[config.mk]
export PLATFORM = ihp-sg13g2
export DESIGN_NAME = framebuffer_loader
export DESIGN_NICKNAME = d
export VERILOG_FILES = /design/src/rtl/framebuffer_loader_pkg.sv /design/src/rtl/framebuffer_loader_header_parser.sv /design/src/rtl/framebuffer_loader.sv
export SDC_FILE = /design/constraint.sdc
export NUM_CORES = 1
export LEC_CHECK = 0
export BUFFER_PORTS_ARGS = -buffer_cell sg13g2_buf_4
export CORE_MARGIN = 20
export CORE_UTILIZATION = 52
export DETAILED_ROUTE_END_ITERATION = 16
export PLACE_DENSITY = 0.77
export SYNTH_ARGS = -nofsm -noshare
export SYNTH_HDL_FRONTEND = slang
export SYNTH_SLANG_ARGS = --single-unit
export TNS_END_PERCENT = 20
[constraint.sdc]
create_clock -name clk -period 1 [get_ports clk]
set_input_delay 0.05 -clock clk [delete_from_list [all_inputs] [get_ports clk]]
set_output_delay 0.05 -clock clk [all_outputs]
set_load 0.02 [all_outputs]
[src/rtl/framebuffer_loader_pkg.sv]
// Shared frame-buffer definitions: loader state encoding, default command byte,
// and the geometry of the dual-port frame memory seen by loader and display reader.
package framebuffer_loader_pkg;

  localparam logic [7:0] DEFAULT_HEADER = 8'h46;

  localparam int FB_WR_ADDR_W = 12;
  localparam int FB_WR_DATA_W = 8;
  localparam int FB_WR_DEPTH  = 1 << FB_WR_ADDR_W;
  localparam int FB_RD_ADDR_W = 11;
  localparam int FB_RD_DATA_W = 16;
  localparam int FB_RD_DEPTH  = 1 << FB_RD_ADDR_W;

  typedef enum logic [2:0] {
    ST_IDLE    = 3'd0,
    ST_ADDR_HI = 3'd1,
    ST_ADDR_LO = 3'd2,
    ST_LEN_HI  = 3'd3,
    ST_LEN_LO  = 3'd4,
    ST_DATA    = 3'd5,
    ST_DONE    = 3'd6
  } fb_state_e;

endpackage

[src/rtl/framebuffer_loader_header_parser.sv]
// Walks the five-byte frame header (IDLE..LEN_LO) and hands start address and
// clamped length to the data stage with a combinational start strobe.
module framebuffer_loader_header_parser
  import framebuffer_loader_pkg::*;
#(
  parameter logic [7:0] HEADER     = DEFAULT_HEADER,
  parameter int         ADDR_WIDTH = FB_WR_ADDR_W
) (
  input  logic                  clk,
  input  logic                  i_rst_n,
  input  logic                  i_xfer,
  input  logic [7:0]            i_byte,
  input  logic                  i_hold,
  input  logic                  i_abort,
  output logic                  o_start,
  output logic [ADDR_WIDTH-1:0] o_start_addr,
  output logic [ADDR_WIDTH:0]   o_length,
  output logic                  o_bad_hdr,
  output logic                  o_busy
);

  // Only the header bits that survive truncation are stored (needs 9 <= ADDR_WIDTH <= 15).
  localparam int HI_ADDR_W = ADDR_WIDTH - 8;
  localparam int HI_LEN_W  = ADDR_WIDTH - 7;
  localparam logic [ADDR_WIDTH:0] LP_DEPTH = {1'b1, {ADDR_WIDTH{1'b0}}};

  fb_state_e              r_state;
  logic [HI_ADDR_W-1:0]   r_addr_hi;
  logic [7:0]             r_addr_lo;
  logic [HI_LEN_W-1:0]    r_len_hi;
  logic                   w_take;
  logic [ADDR_WIDTH:0]    w_len_raw;

  function automatic logic [ADDR_WIDTH:0] clamp_len(input logic [ADDR_WIDTH:0] raw);
    logic [ADDR_WIDTH:0] res;
    if (raw == '0 || raw > LP_DEPTH) res = LP_DEPTH;
    else                             res = raw;
    return res;
  endfunction

  assign w_take       = i_xfer & ~i_hold;
  assign w_len_raw    = {r_len_hi, i_byte};
  assign o_start      = w_take & ~i_abort & (r_state == ST_LEN_LO);
  assign o_start_addr = {r_addr_hi, r_addr_lo};
  assign o_length     = clamp_len(w_len_raw);
  assign o_bad_hdr    = w_take & ~i_abort & (r_state == ST_IDLE) & (i_byte != HEADER);
  assign o_busy       = (r_state != ST_IDLE);

  always_ff @(posedge clk or negedge i_rst_n) begin
    if (!i_rst_n) begin
      r_state   <= ST_IDLE;
      r_addr_hi <= '0;
      r_addr_lo <= '0;
      r_len_hi  <= '0;
    end else if (i_abort) begin
      r_state <= ST_IDLE;
    end else if (w_take) begin
      case (r_state)
        ST_IDLE:    if (i_byte == HEADER) r_state <= ST_ADDR_HI;
        ST_ADDR_HI: begin
          r_addr_hi <= i_byte[HI_ADDR_W-1:0];
          r_state   <= ST_ADDR_LO;
        end
        ST_ADDR_LO: begin
          r_addr_lo <= i_byte;
          r_state   <= ST_LEN_HI;
        end
        ST_LEN_HI: begin
          r_len_hi <= i_byte[HI_LEN_W-1:0];
          r_state  <= ST_LEN_LO;
        end
        default:    r_state <= ST_IDLE;
      endcase
    end
  end

endmodule

[src/rtl/framebuffer_loader.sv]
// Frame-buffer byte loader: parses framed load commands and issues one registered
// write per data byte at wrapping sequential addresses, with done pulse and error count.
module framebuffer_loader
  import framebuffer_loader_pkg::*;
#(
  parameter logic [7:0] HEADER     = DEFAULT_HEADER,
  parameter int         ADDR_WIDTH = FB_WR_ADDR_W
) (
  input  logic                    clk,
  input  logic                    reset,
  input  logic [FB_WR_DATA_W-1:0] in_data,
  input  logic                    in_valid,
  output logic                    in_ready,
  input  logic                    abort,
  output logic [ADDR_WIDTH-1:0]   ram_addr,
  output logic [FB_WR_DATA_W-1:0] ram_data,
  output logic                    ram_wr,
  output logic                    ram_clk_en,
  output logic                    busy,
  output logic                    frame_done,
  output logic [7:0]              err_count
);

  fb_state_e               r_state;
  logic                    r_run;
  logic [ADDR_WIDTH-1:0]   r_ptr;
  logic [ADDR_WIDTH:0]     r_remain;
  logic [ADDR_WIDTH-1:0]   r_ram_addr_p1;
  logic [FB_WR_DATA_W-1:0] r_ram_data_p1;
  logic                    r_ram_wr_p1;
  logic                    r_frame_done_p1;
  logic [7:0]              r_err_count;

  logic                    w_xfer;
  logic                    w_start;
  logic [ADDR_WIDTH-1:0]   w_start_addr;
  logic [ADDR_WIDTH:0]     w_length;
  logic                    w_bad_hdr;
  logic                    w_parser_busy;

  function automatic logic [7:0] sat_inc(input logic [7:0] v);
    return (v == 8'hFF) ? v : v + 8'd1;
  endfunction

  assign in_ready   = r_run & (r_state != ST_DONE);
  assign w_xfer     = in_valid & in_ready;
  assign busy       = w_parser_busy | (r_state != ST_IDLE);
  assign ram_clk_en = r_run;
  assign ram_addr   = r_ram_addr_p1;
  assign ram_data   = r_ram_data_p1;
  assign ram_wr     = r_ram_wr_p1;
  assign frame_done = r_frame_done_p1;
  assign err_count  = r_err_count;

  framebuffer_loader_header_parser #(
    .HEADER     (HEADER),
    .ADDR_WIDTH (ADDR_WIDTH)
  ) u_header_parser (
    .clk          (clk),
    .i_rst_n      (reset),
    .i_xfer       (w_xfer),
    .i_byte       (in_data),
    .i_hold       (r_state != ST_IDLE),
    .i_abort      (abort),
    .o_start      (w_start),
    .o_start_addr (w_start_addr),
    .o_length     (w_length),
    .o_bad_hdr    (w_bad_hdr),
    .o_busy       (w_parser_busy)
  );

  // p0 -> p1: accepted data byte becomes a memory write strike in the following cycle
  always_ff @(posedge clk or negedge reset) begin
    if (!reset) begin
      r_state         <= ST_IDLE;
      r_run           <= 1'b0;
      r_ptr           <= '0;
      r_remain        <= '0;
      r_ram_addr_p1   <= '0;
      r_ram_data_p1   <= '0;
      r_ram_wr_p1     <= 1'b0;
      r_frame_done_p1 <= 1'b0;
      r_err_count     <= '0;
    end else begin
      r_run           <= 1'b1;
      r_ram_wr_p1     <= 1'b0;
      r_frame_done_p1 <= 1'b0;
      if (w_bad_hdr) r_err_count <= sat_inc(r_err_count);
      case (r_state)
        ST_IDLE: begin
          if (w_start) begin
            r_ptr    <= w_start_addr;
            r_remain <= w_length;
            r_state  <= ST_DATA;
          end
        end
        ST_DATA: begin
          if (abort) begin
            r_state <= ST_IDLE;
          end else if (w_xfer) begin
            r_ram_addr_p1 <= r_ptr;
            r_ram_data_p1 <= in_data;
            r_ram_wr_p1   <= 1'b1;
            r_ptr         <= r_ptr + ADDR_WIDTH'(1);
            r_remain      <= r_remain - (ADDR_WIDTH+1)'(1);
            if (r_remain == (ADDR_WIDTH+1)'(1)) begin
              r_state         <= ST_DONE;
              r_frame_done_p1 <= 1'b1;
            end
          end
        end
        default: r_state <= ST_IDLE;
      endcase
    end
  end

endmodule

==> out/metrics.yaml, run 1 <==
status: "finished, violations left"
violations: "max-fanout violations, negative setup slack"
yosysTopAreaCell: "dfrbpq_1"
die_area_um2: 24000
cts_tree: "built"
die_x_um: 155
avgSynthCellArea_um2: 19.2
setup_violations: 73
coreArea_um2: 12600
ioPinCount: 45
ys_ff_latch: 79
track_usage_pct: 8.46
rr_worst_depth: 6
root_buffer: "buf_4"
setup_slack_ns: -0.182
clock_sinks: 79
yosysMostFrequentCell: "dfrbpq_1"
stdcell_count: 539
cts_buffers: 17
htree_levels: 4
placed_area_um2: 8430
drtIter0Drc: 208
crit_slowest_cell: "or4_1"
start_util_pct: 54.7
synth_cell_types: 33
p_per_area_nw_per_um2: 783
ir_drop_mv: 8.23
hold_class: "in -> reg"
yosys.area_share.xor_xnor_pct: 1.27
grt_max_degree: 17
p_total_w: 0.00727
num_vias: 3410
p_leak_nw: 285
crit_type: "reg -> reg"
worstPathRequired_ns: 1.21
grt_setup_unrepaired: "yes"
crit_fanout: 6
yosys-mux-area-fraction_pct: 10.0
fp.dieH_um: 155
nets: 538
critical_path_depth: 6
worstMarginPinSlew_ns: 0.238
taps: 0
crit_chain: "nor4_2 > nand3b_1 > or4_1 > buf_8 > nor3_2 > xor2_1"
cp_num_buf_inv: 1
cts_buffer_depth: 2
yosysSeqAreaShare_pct: 56.3
areaGrowthSynthToFinish_pct: 35.0
wl_per_cell_um: 26.6
clkTransAtPathRegs_ns: 0.04
whs_path_depth: 3
stdcell_area_um2: 9280
synth_compound_area_share_pct: 12.4
diodes: 0
via_per_inst: 6.33
finalCritPeriodShare_pct: 118
synth_cells: 358
cp_slowest_stage_delay_ns: 0.22
dr.pass1.iters: 4
drv_slew: 0
drtAntennaViolNets: 0
numPortBuffers: 44
grt_overflow: 0
synth_comb_area_leader: "simple AND/OR/NAND/NOR gates"
gp_routability_congestion: 0.520
netlist_area_um2: 6880
grt_pass1_vias: 3473
drc: 0
synth_area_leaders: "dfrbpq_1, mux2_1, o21ai_1"
synth.net_count: 370
clock_skew_ns: 0.00683
wl_um: 14300
yosysWarningCount: 1
fmax_mhz: 846
max-cap-violations: 0
fillers: 523
crit_path_start_kind: "flip-flop"
period_needed_ns: 1.18
antenna_found_initial: 0
hold_viol: 0
dp.cells: 497
drive_gt1_share_pct: 26.7
yosys.area_share.simple_pct: 15.8
cp.arrival_ns: 1.40
crit_family: "simple AND/OR/NAND/NOR gates"
ys.flop_type: "dfrbpq_1"
synth_top_area_share_pct: 56.3
rows: 29
relSlewSlack_pct: 90.5
ys_top_cells_by_count: "dfrbpq_1, o21ai_1, mux2_1"
drv_fanout: 1
fin_tns_setup_ns: -7.84
hpwl_um: 10900
end_kind: "flip-flop"
whs_ns: 0.0330
clk_latency_ns: 0.34
grt_pass1_wl_um: 22900
timing repair:
| item | 4_1_cts | 5_1_grt |
|---|---|---|
| pin swaps | 19 | 12 |
| hold endpoints to repair | 15 | 0 |
| hold buffers | 4 | 0 |
| setup buffers | 4 | 3 |
| setup endpoints to repair | 75 | 78 |
| resized for setup | 31 | 11 |
cell type report:
type	instances	area (µm²)	area share (%)
flip-flops and latches	79	3880	41.8
tie cells	1	7.26	0.0782
clock buffers	31	494	5.32
multi-input cells	244	2840	30.6
inverters	13	70.8	0.762
repair buffers	170	1990	21.4
clock inverters	1	5.44	0.0586
cell usage in the layout, fill, tap and decap left out, drive strengths merged, types with 5 or more instances in the layout:
cell type / n
buf: 197
dfrbpq: 79
o21ai: 44
mux2: 38
nor2: 32
a21oi: 21
a22oi: 17
inv: 14
nand3: 10
nor3: 10
nand4: 9
nand2: 9
and2: 8
a21o: 6
nor4: 6
and3: 5
nor2b: 5
stage by stage:
| stage | setup WS, ns | utilization [%] |
|---|---|---|
| 2_1_floorplan | -0.0843 | - |
| 3_3_place_gp | -0.128 | 67.0 |
| 3_5_place_dp | -0.182 | 67.0 |
| 4_1_cts | -0.178 | 73.2 |
| 5_1_grt | -0.267 | 73.8 |
| 6_report | -0.182 | 73.8 |
flip-flops by register name, indices dropped and copies added (netlist names):
register and flops:
u_header_parser.r_addr_hi 4, u_header_parser.r_addr_lo 8, ram_clk_en 1, err_count 8
r_state 3, ram_wr 1, u_header_parser.r_len_hi 5, u_header_parser.r_state 3
ram_data 8, ram_addr 12, frame_done 1, r_remain 13
r_ptr 12
final timing paths:
path                            startpoint                           end  slack, ns
worst min register to register    r_ptr[7]                      r_ptr[7]       0.31
max in group asynchronous            reset                      r_ptr[5]       0.31
worst min-delay path            in_data[7]  u_header_parser.r_addr_lo[7]       0.03
worst max register to register  r_state[2]                  err_count[2]      -0.18
worst max-delay path            r_state[2]                  err_count[2]      -0.18
min in group asynchronous            reset    u_header_parser.r_state[0]       0.31
tightest hold or removal path, cell delays in order:
cell,delay [ns]
buf_4,0.06
buf_1,0.10
mux2_1,0.12
kinds of logic after synthesis:
logic type | Yosys count
buffers and inverters | 34
flip-flops | 79
AND/OR/NAND/NOR | 112
other | 1
multiplexers | 38
XOR/XNOR | 6
AO/OA/AOI/OAI | 88
per-layer routing:
layer | track usage, % | vias to the layer above | wire (µm)
Metal5 | 0 | - | 0
Metal4 | 0 | 0 | 575
Metal3 | 12.5 | 119 | 5950
Metal2 | 22.5 | 1589 | 7800
Metal1 | - | 1702 | -
where the power goes:
part / internal (W) / switching [W] / total [W]
logic: 0.000269 / 0.000322 / 0.000591
registers: 0.00440 / 0.0000463 / 0.00444
clock network: 0.00137 / 0.000866 / 0.00223
total: 0.00603 / 0.00123 / 0.00727
Note: power is estimated with default switching activity, not from simulation.
==> inputs of run 2 (changes only) <==
- PLACE_DENSITY: 0.77 -> default
- PLACE_DENSITY_LB_ADDON: default -> 0.25
==> run 2 against run 1 <==
The flow still finishes with violations (max-fanout violations, negative setup slack). Critical path depth is the same. Largest cell class unchanged. Power fell by 0.82%. Sequential share of layout area down 0.15 points. Clock power about the same. Combinational power down 5.6%. Non-clock buffer count grew 3. Critical path type unchanged. Utilization rose by 0.26 points. Final cell count up 0.37%. Sequential cell count unchanged. Die area stayed put. First-iteration DRC count shrank 18%.
==> out/metrics.yaml, run 2 (synthesized netlist as in run 1, its figures left out) <==
whs_ns: 0.0438  # was 0.0330 ns
clk_latency_ns: 0.33  # was 0.34 ns
gp_routability_congestion: 0.517  # was 0.520
p_seq_share_pct: 61.7  # was 61.1%
fillers: 511  # was 523
hpwl_um: 10600  # was 10,900 µm
period_needed_ns: 1.15  # was 1.18 ns
largest_reg_flops: 13  # unchanged
rows: 29  # unchanged
status: "finished, violations left"  # unchanged
drv_fanout: 1  # unchanged
crit_path_start_kind: "flip-flop"  # unchanged
layout.cells.most_common: "buf_1"  # unchanged
coreArea_um2: 12600  # unchanged
drtAntennaViolNets: 0  # unchanged
wl_per_cell_um: 25.6  # was 26.6 µm
diodes: 0  # unchanged
worstMarginPinSlew_ns: 0.263  # was 0.238 ns
fin_tns_setup_ns: -6.18  # was -7.84 ns
seqCellArea_um2: 3880  # unchanged
start_util_pct: 54.7  # unchanged
nets: 541  # was 538
ioPinCount: 45  # unchanged
wl_um: 13900  # was 14,300 µm
ir_drop_mv: 8.78  # was 8.23 mV
comb_power_share_pct: 7.7  # was 8.1%
cts_tree: "built"  # unchanged
drtIter0Drc: 171  # was 208
grt_setup_unrepaired: "yes"  # unchanged
p_per_area_nw_per_um2: 774  # was 783 nW/µm²
fp.dieH_um: 155  # unchanged
areaGrowthSynthToFinish_pct: 35.5  # was 35.0%
grt_overflow: 0  # unchanged
setup_violations: 75  # was 73
dr.pass1.iters: 4  # unchanged
relSlewSlack_pct: 89.5  # was 90.5%
finalCritPeriodShare_pct: 115  # was 118%
antenna_found_initial: 0  # unchanged
die_x_um: 155  # unchanged
stdcell_count: 541  # was 539
dp.cells: 497  # unchanged
root_buffer: "buf_4"  # unchanged
hold_class: "in -> reg"  # unchanged
drive_gt1_share_pct: 26.6  # was 26.7%
crit_start: "r_state[2]"  # unchanged
r2r-start: "r_state[2]"  # unchanged
grt_pass1_vias: 3372  # was 3,473
endpoint: "err_count[5]"  # was err_count[2]
violations: "max-fanout violations, negative setup slack"  # unchanged
grt_max_degree: 17  # unchanged
multi_input_area_um2: 2800  # was 2840 µm²
p_leak_nw: 285  # about the same
swShare_pct: 16.6  # was 17.0%
crit_type: "reg -> reg"  # unchanged
cp.arrival_ns: 1.35  # was 1.40 ns
track_usage_pct: 7.93  # was 8.46%
die_area_um2: 24000  # unchanged
clock_skew_ns: 0.00750  # was 0.00683 ns
via_per_inst: 6.23  # was 6.33
drv_slew: 0  # unchanged
grt_pass1_wl_um: 21600  # was 22,900 µm
worstPathRequired_ns: 1.20  # was 1.21 ns
end_kind: "flip-flop"  # unchanged
clock_power_share_pct: 30.5  # was 30.7%
clkTransAtPathRegs_ns: 0.03  # was 0.04 ns
stdcell_area_um2: 9320  # was 9280 µm²
hold_viol: 0  # unchanged
htree_levels: 4  # unchanged
clock_sinks: 79  # unchanged
p_sw_w: 0.00120  # was 0.00123 W
rrSetupSlack_ns: -0.15  # was -0.18 ns
fmax_mhz: 872  # was 846 MHz
taps: 0  # unchanged
placed_area_um2: 8470  # was 8430 µm²
intPower_w: 0.00601  # was 0.00603 W
cts_buffers: 17  # unchanged
setup_slack_ns: -0.147  # was -0.182 ns
top_register: "r_remain"  # unchanged
final_cell_mix: "buf_1, dfrbpq_1, buf_4"  # unchanged
cts_buffer_depth: 2  # unchanged
crit_fanout: 6  # unchanged
numPortBuffers: 44  # unchanged
rr_worst_depth: 6  # unchanged
place_ws_ns: -0.142  # was -0.182 ns
timing.rr.end: "err_count[5]"  # was err_count[2]
num_vias: 3373  # was 3,410
max-cap-violations: 0  # unchanged
drc: 0  # unchanged
[run 2: changes by cell type in the layout (fill, tap and decap cells not counted), sizes merged]
cell and delta:
dlygate4sd3 -2, buf +4
[run 2: area by class of cell]
type | count | share of cell area [%]
Multi-Input combinational cell | 244 | 30.1
Clock inverter | 1 | 0.0584
Tie cell | 1 | 0.0779
Sequential cell | 79 | 41.6
Inverter | 13 | 0.759
Timing Repair Buffer | 173 | 22.2
Clock buffer | 30 | 5.22
[run 2: per-stage QoR]
stage,util (%),power [W]
after global placement,67.3,0.00502
final,74.1,0.00721
after CTS,72.0,0.00723
after floorplan,-,0.00470
after detailed placement,67.3,0.00503
after global routing,74.1,0.00741
[run 2: power by group through the flow]
stage	Sequential, W	Clock [W]	Combinational, W
after floorplan	0.00457	0	0.000132
after global placement	0.00449	0	0.000530
after detailed placement	0.00449	0	0.000542
after CTS	0.00445	0.00223	0.000558
after global routing	0.00445	0.00235	0.000604
final	0.00445	0.00220	0.000558
[run 2: metal layers]
layer / part of all wire (%) / global-route usage (%) / routed length [µm] / vias up
Metal1: - / - / - / 1709
Metal2: 51 / 19.9 / 7020 / 1532
Metal3: 44 / 12.7 / 6070 / 127
Metal4: 5.2 / 0 / 715 / 5
Metal5: 0.31 / 0 / 43 / -
[run 2: critical path, stage by stage, from the launching register on]
cell,delay [ns]
dfrbpq_2,0.19
nor4_2,0.18
nand3b_1,0.17
or4_1,0.19
buf_4,0.10
nor3_2,0.08
xor2_1,0.11
[run 2: timing repair]
action | in CTS | in global routing
pin swaps | 12 | 17
hold endpoints to repair | 9 | 0
setup endpoints to repair | 75 | 75
gates resized for setup | 11 | 21
hold buffers | 2 | 0
setup buffers | 2 | 10
[run 2: how the worst min path moves through the flow]
stage          cells past startpoint                           end        from
2_1_floorplan                      1    u_header_parser.r_state[0]       abort
3_3_place_gp                       1                    frame_done       reset
3_5_place_dp                       1                    frame_done       reset
4_1_cts                            3  u_header_parser.r_addr_lo[7]  in_data[7]
5_1_grt                            3  u_header_parser.r_addr_lo[7]  in_data[7]
6_report                           3  u_header_parser.r_addr_lo[7]  in_data[7]
==> inputs of run 3 (changes only) <==
- ABC_AREA: default -> 1
==> run 3 against run 2 <==
The run still ends with max-fanout violations, negative setup slack unresolved. Cell area increased by 1.9%. Power increased by 31%. Area after synthesis decreased by 1.3%. Clock-buffer cell count decreased by 2. Register-to-register slack got worse by 0.03 ns. Sequential power increased by 24%. Critical path type unchanged. Largest power group unchanged.
==> out/metrics.yaml, run 3 <==
antenna_found_initial: 0  # unchanged
timing.rr.end: "r_ptr[10]"  # was err_count[5]
ioPinCount: 45  # unchanged
violations: "max-fanout violations, negative setup slack"  # unchanged
yosysTopAreaCell: "dfrbpq_1"  # unchanged
cts_buffers: 17  # unchanged
drive_gt1_share_pct: 25.9  # was 26.6%
grt_overflow: 0  # unchanged
die_x_um: 154  # was 155 µm
top_register: "r_remain"  # unchanged
final_cell_mix: "buf_1, dfrbpq_1, nand2_1"  # was buf_1, dfrbpq_1, buf_4
fmax_mhz: 852  # was 872 MHz
synth_cell_types: 27  # was 33
drtIter0Drc: 250  # was 171
cp.arrival_ns: 1.38  # was 1.35 ns
root_buffer: "buf_4"  # unchanged
relSlewSlack_pct: 90.7  # was 89.5%
synth_cells: 434  # was 358
holdPathEnd: "frame_done"  # was u_header_parser.r_addr_lo[7]
clk_latency_ns: 0.33  # about the same
ys_top_cells_by_count: "dfrbpq_1, nand2_1, inv_1, nor2_1, o21ai_1"  # was dfrbpq_1, o21ai_1, mux2_1
diodes: 0  # unchanged
largest_reg_flops: 13  # unchanged
dr.pass1.iters: 6  # was 4
drtAntennaViolNets: 0  # unchanged
drc: 0  # unchanged
hpwl_um: 10100  # was 10,600 µm
clock_skew_ns: 0.00608  # was 0.00750 ns
status: "finished, violations left"  # unchanged
yosysSeqAreaShare_pct: 57.0  # was 56.3%
cts_tree: "built"  # unchanged
wl_per_cell_um: 21.6  # was 25.6 µm
gp_routability_congestion: 0.509  # was 0.517
crit_path_start_kind: "flip-flop"  # unchanged
grt_pass1_vias: 3645  # was 3,372
taps: 0  # unchanged
htree_levels: 4  # unchanged
yosysMostFrequentCell: "dfrbpq_1"  # unchanged
multi_input_area_um2: 2700  # was 2800 µm²
netlist_area_um2: 6780  # was 6880 µm²
finalCritPeriodShare_pct: 117  # was 115%
whs_path_depth: 5  # was 3
r2r-start: "r_state[0]"  # was r_state[2]
areaGrowthSynthToFinish_pct: 39.9  # was 35.5%
crit_type: "reg -> reg"  # unchanged
yosysWarningCount: 1  # unchanged
p_leak_nw: 266  # was 285 nW
cts_buffer_depth: 2  # unchanged
coreArea_um2: 12500  # was 12,600 µm²
min_from: "abort"  # was in_data[7]
setup_violations: 78  # was 75
drv_slew: 0  # unchanged
grt_pass1_wl_um: 21900  # was 21,600 µm
num_vias: 3556  # was 3,373
grt_max_degree: 17  # unchanged
start_util_pct: 54.4  # was 54.7%
ys_ff_latch: 79  # unchanged
ys.flop_type: "dfrbpq_1"  # unchanged
worstPathRequired_ns: 1.21  # was 1.20 ns
nets: 640  # was 541
setup_slack_ns: -0.174  # was -0.147 ns
p_per_area_nw_per_um2: 998  # was 774 nW/µm²
rr_worst_depth: 12  # was 6
clock_sinks: 79  # unchanged
hold_class: "in -> reg"  # unchanged
synth.net_count: 446  # was 370
p_total_w: 0.00948  # was 0.00721 W
place_ws_ns: -0.186  # was -0.142 ns
crit_fanout: 6  # unchanged
avgSynthCellArea_um2: 15.6  # was 19.2 µm²
rrSetupSlack_ns: -0.17  # was -0.15 ns
fp.dieH_um: 154  # was 155 µm
die_area_um2: 23800  # was 24,000 µm²
track_usage_pct: 7.94  # was 7.93%
synth_area_leaders: "dfrbpq_1, nand2_1, o21ai_1"  # was dfrbpq_1, mux2_1, o21ai_1
ir_drop_mv: 14.9  # was 8.78 mV
layout.cells.most_common: "buf_1"  # unchanged
fillers: 522  # was 511
grt_setup_unrepaired: "yes"  # unchanged
seqCellArea_um2: 3880  # about the same
numPortBuffers: 44  # unchanged
hold_viol: 0  # unchanged
synth_top_area_share_pct: 57.0  # was 56.3%
period_needed_ns: 1.17  # was 1.15 ns
worstMarginPinSlew_ns: 0.234  # was 0.263 ns
max-cap-violations: 0  # unchanged
via_per_inst: 5.57  # was 6.23
end_kind: "flip-flop"  # unchanged
rows: 29  # unchanged
clkTransAtPathRegs_ns: 0.03  # about the same
drv_fanout: 1  # unchanged
wl_um: 13800  # was 13,900 µm
==> run 3: cell count changes in the layout (fill, tap and decap cells not counted), moves of 11 or more <==
cell / previous run / this run
nand2_2: 1 / 12
buf_1: 86 / 113
a21oi_2: 6 / 17
nand2_1: 8 / 60
nor2_1: 23 / 39
inv_1: 14 / 47
mux2_1: 38 / 2
buf_4: 62 / 48
==> run 3: worst max-delay path, stage by stage, from the launching register on <==
cell	delay [ns]
dfrbpq_2	0.20
inv_2	0.03
nand3_1	0.06
nand3_1	0.12
buf_1	0.10
nor2_2	0.07
nand2_2	0.05
nand2_2	0.07
inv_4	0.06
buf_1	0.09
a21oi_2	0.08
nor2_1	0.05
a21oi_1	0.06
==> run 3: logic make-up after synthesis <==
| logic type | after synthesis | synth area share, % |
|---|---|---|
| AND/OR/NAND/NOR | 172 | 20.2 |
| AO/OA/AOI/OAI | 104 | 14.3 |
| flip-flops | 79 | 57.0 |
| buffers and inverters | 68 | 6.07 |
| XOR/XNOR | 8 | 1.71 |
| multiplexers | 2 | 0.535 |
| other | 1 | 0.107 |
==> run 3: cell type report <==
class                   instances  share of cell area, %
inverters                      53                   3.21
flip-flops and latches         79                   40.9
clock inverters                 1                 0.0574
repair buffers                190                   22.3
tie cells                       1                 0.0765
multi-input cells             286                   28.4
clock buffers                  28                   4.97
==> run 3: repair_timing <==
item / CTS / global route
hold buffers: 3 / 0
cloned: 0 / 0
pin swaps: 11 / 6
setup endpoints to repair: 79 / 80
resized for setup: 46 / 26
hold endpoints to repair: 3 / 0
setup buffers: 9 / 4
==> run 3: through the flow <==
step	cell area [µm²]	utilization, %	hold slack, ns	cells	setup TNS (ns)
after global placement	8490	68.0	0.276	593	-3.51
after CTS	9330	74.8	0.0181	634	-7.19
final	9490	76.1	0.0330	638	-7.68
after global routing	9490	76.1	0.0210	638	-17.93
after floorplan	6840	-	0.147	434	-1.23
after detailed placement	8490	68.0	0.277	593	-7.97
==> run 3: per-layer routing <==
layer | track usage (%) | up-vias | wire length [µm]
Metal1 | - | 1885 | -
Metal5 | 0 | - | 0
Metal3 | 12.8 | 75 | 6080
Metal2 | 19.7 | 1596 | 7350
Metal4 | 0.0386 | 0 | 329
==> run 3: power breakdown <==
part	internal, W	switching [W]
Clock	0.00133	0.000851
Combinational	0.000778	0.000977
Sequential	0.00523	0.000306
Total	0.00734	0.00213
==> run 3: worst max-delay path by stage <==
stage | startpoint | cells after the start | slack, ns | end
3_3_place_gp | r_state[1] | 7 | -0.1 | r_ptr[2]
3_5_place_dp | r_state[0] | 10 | -0.19 | err_count[5]
2_1_floorplan | r_state[1] | 10 | -0.05 | r_remain[2]
5_1_grt | r_state[0] | 12 | -0.31 | r_ptr[10]
6_report | r_state[0] | 12 | -0.17 | r_ptr[10]
4_1_cts | r_state[0] | 12 | -0.15 | r_ptr[1]
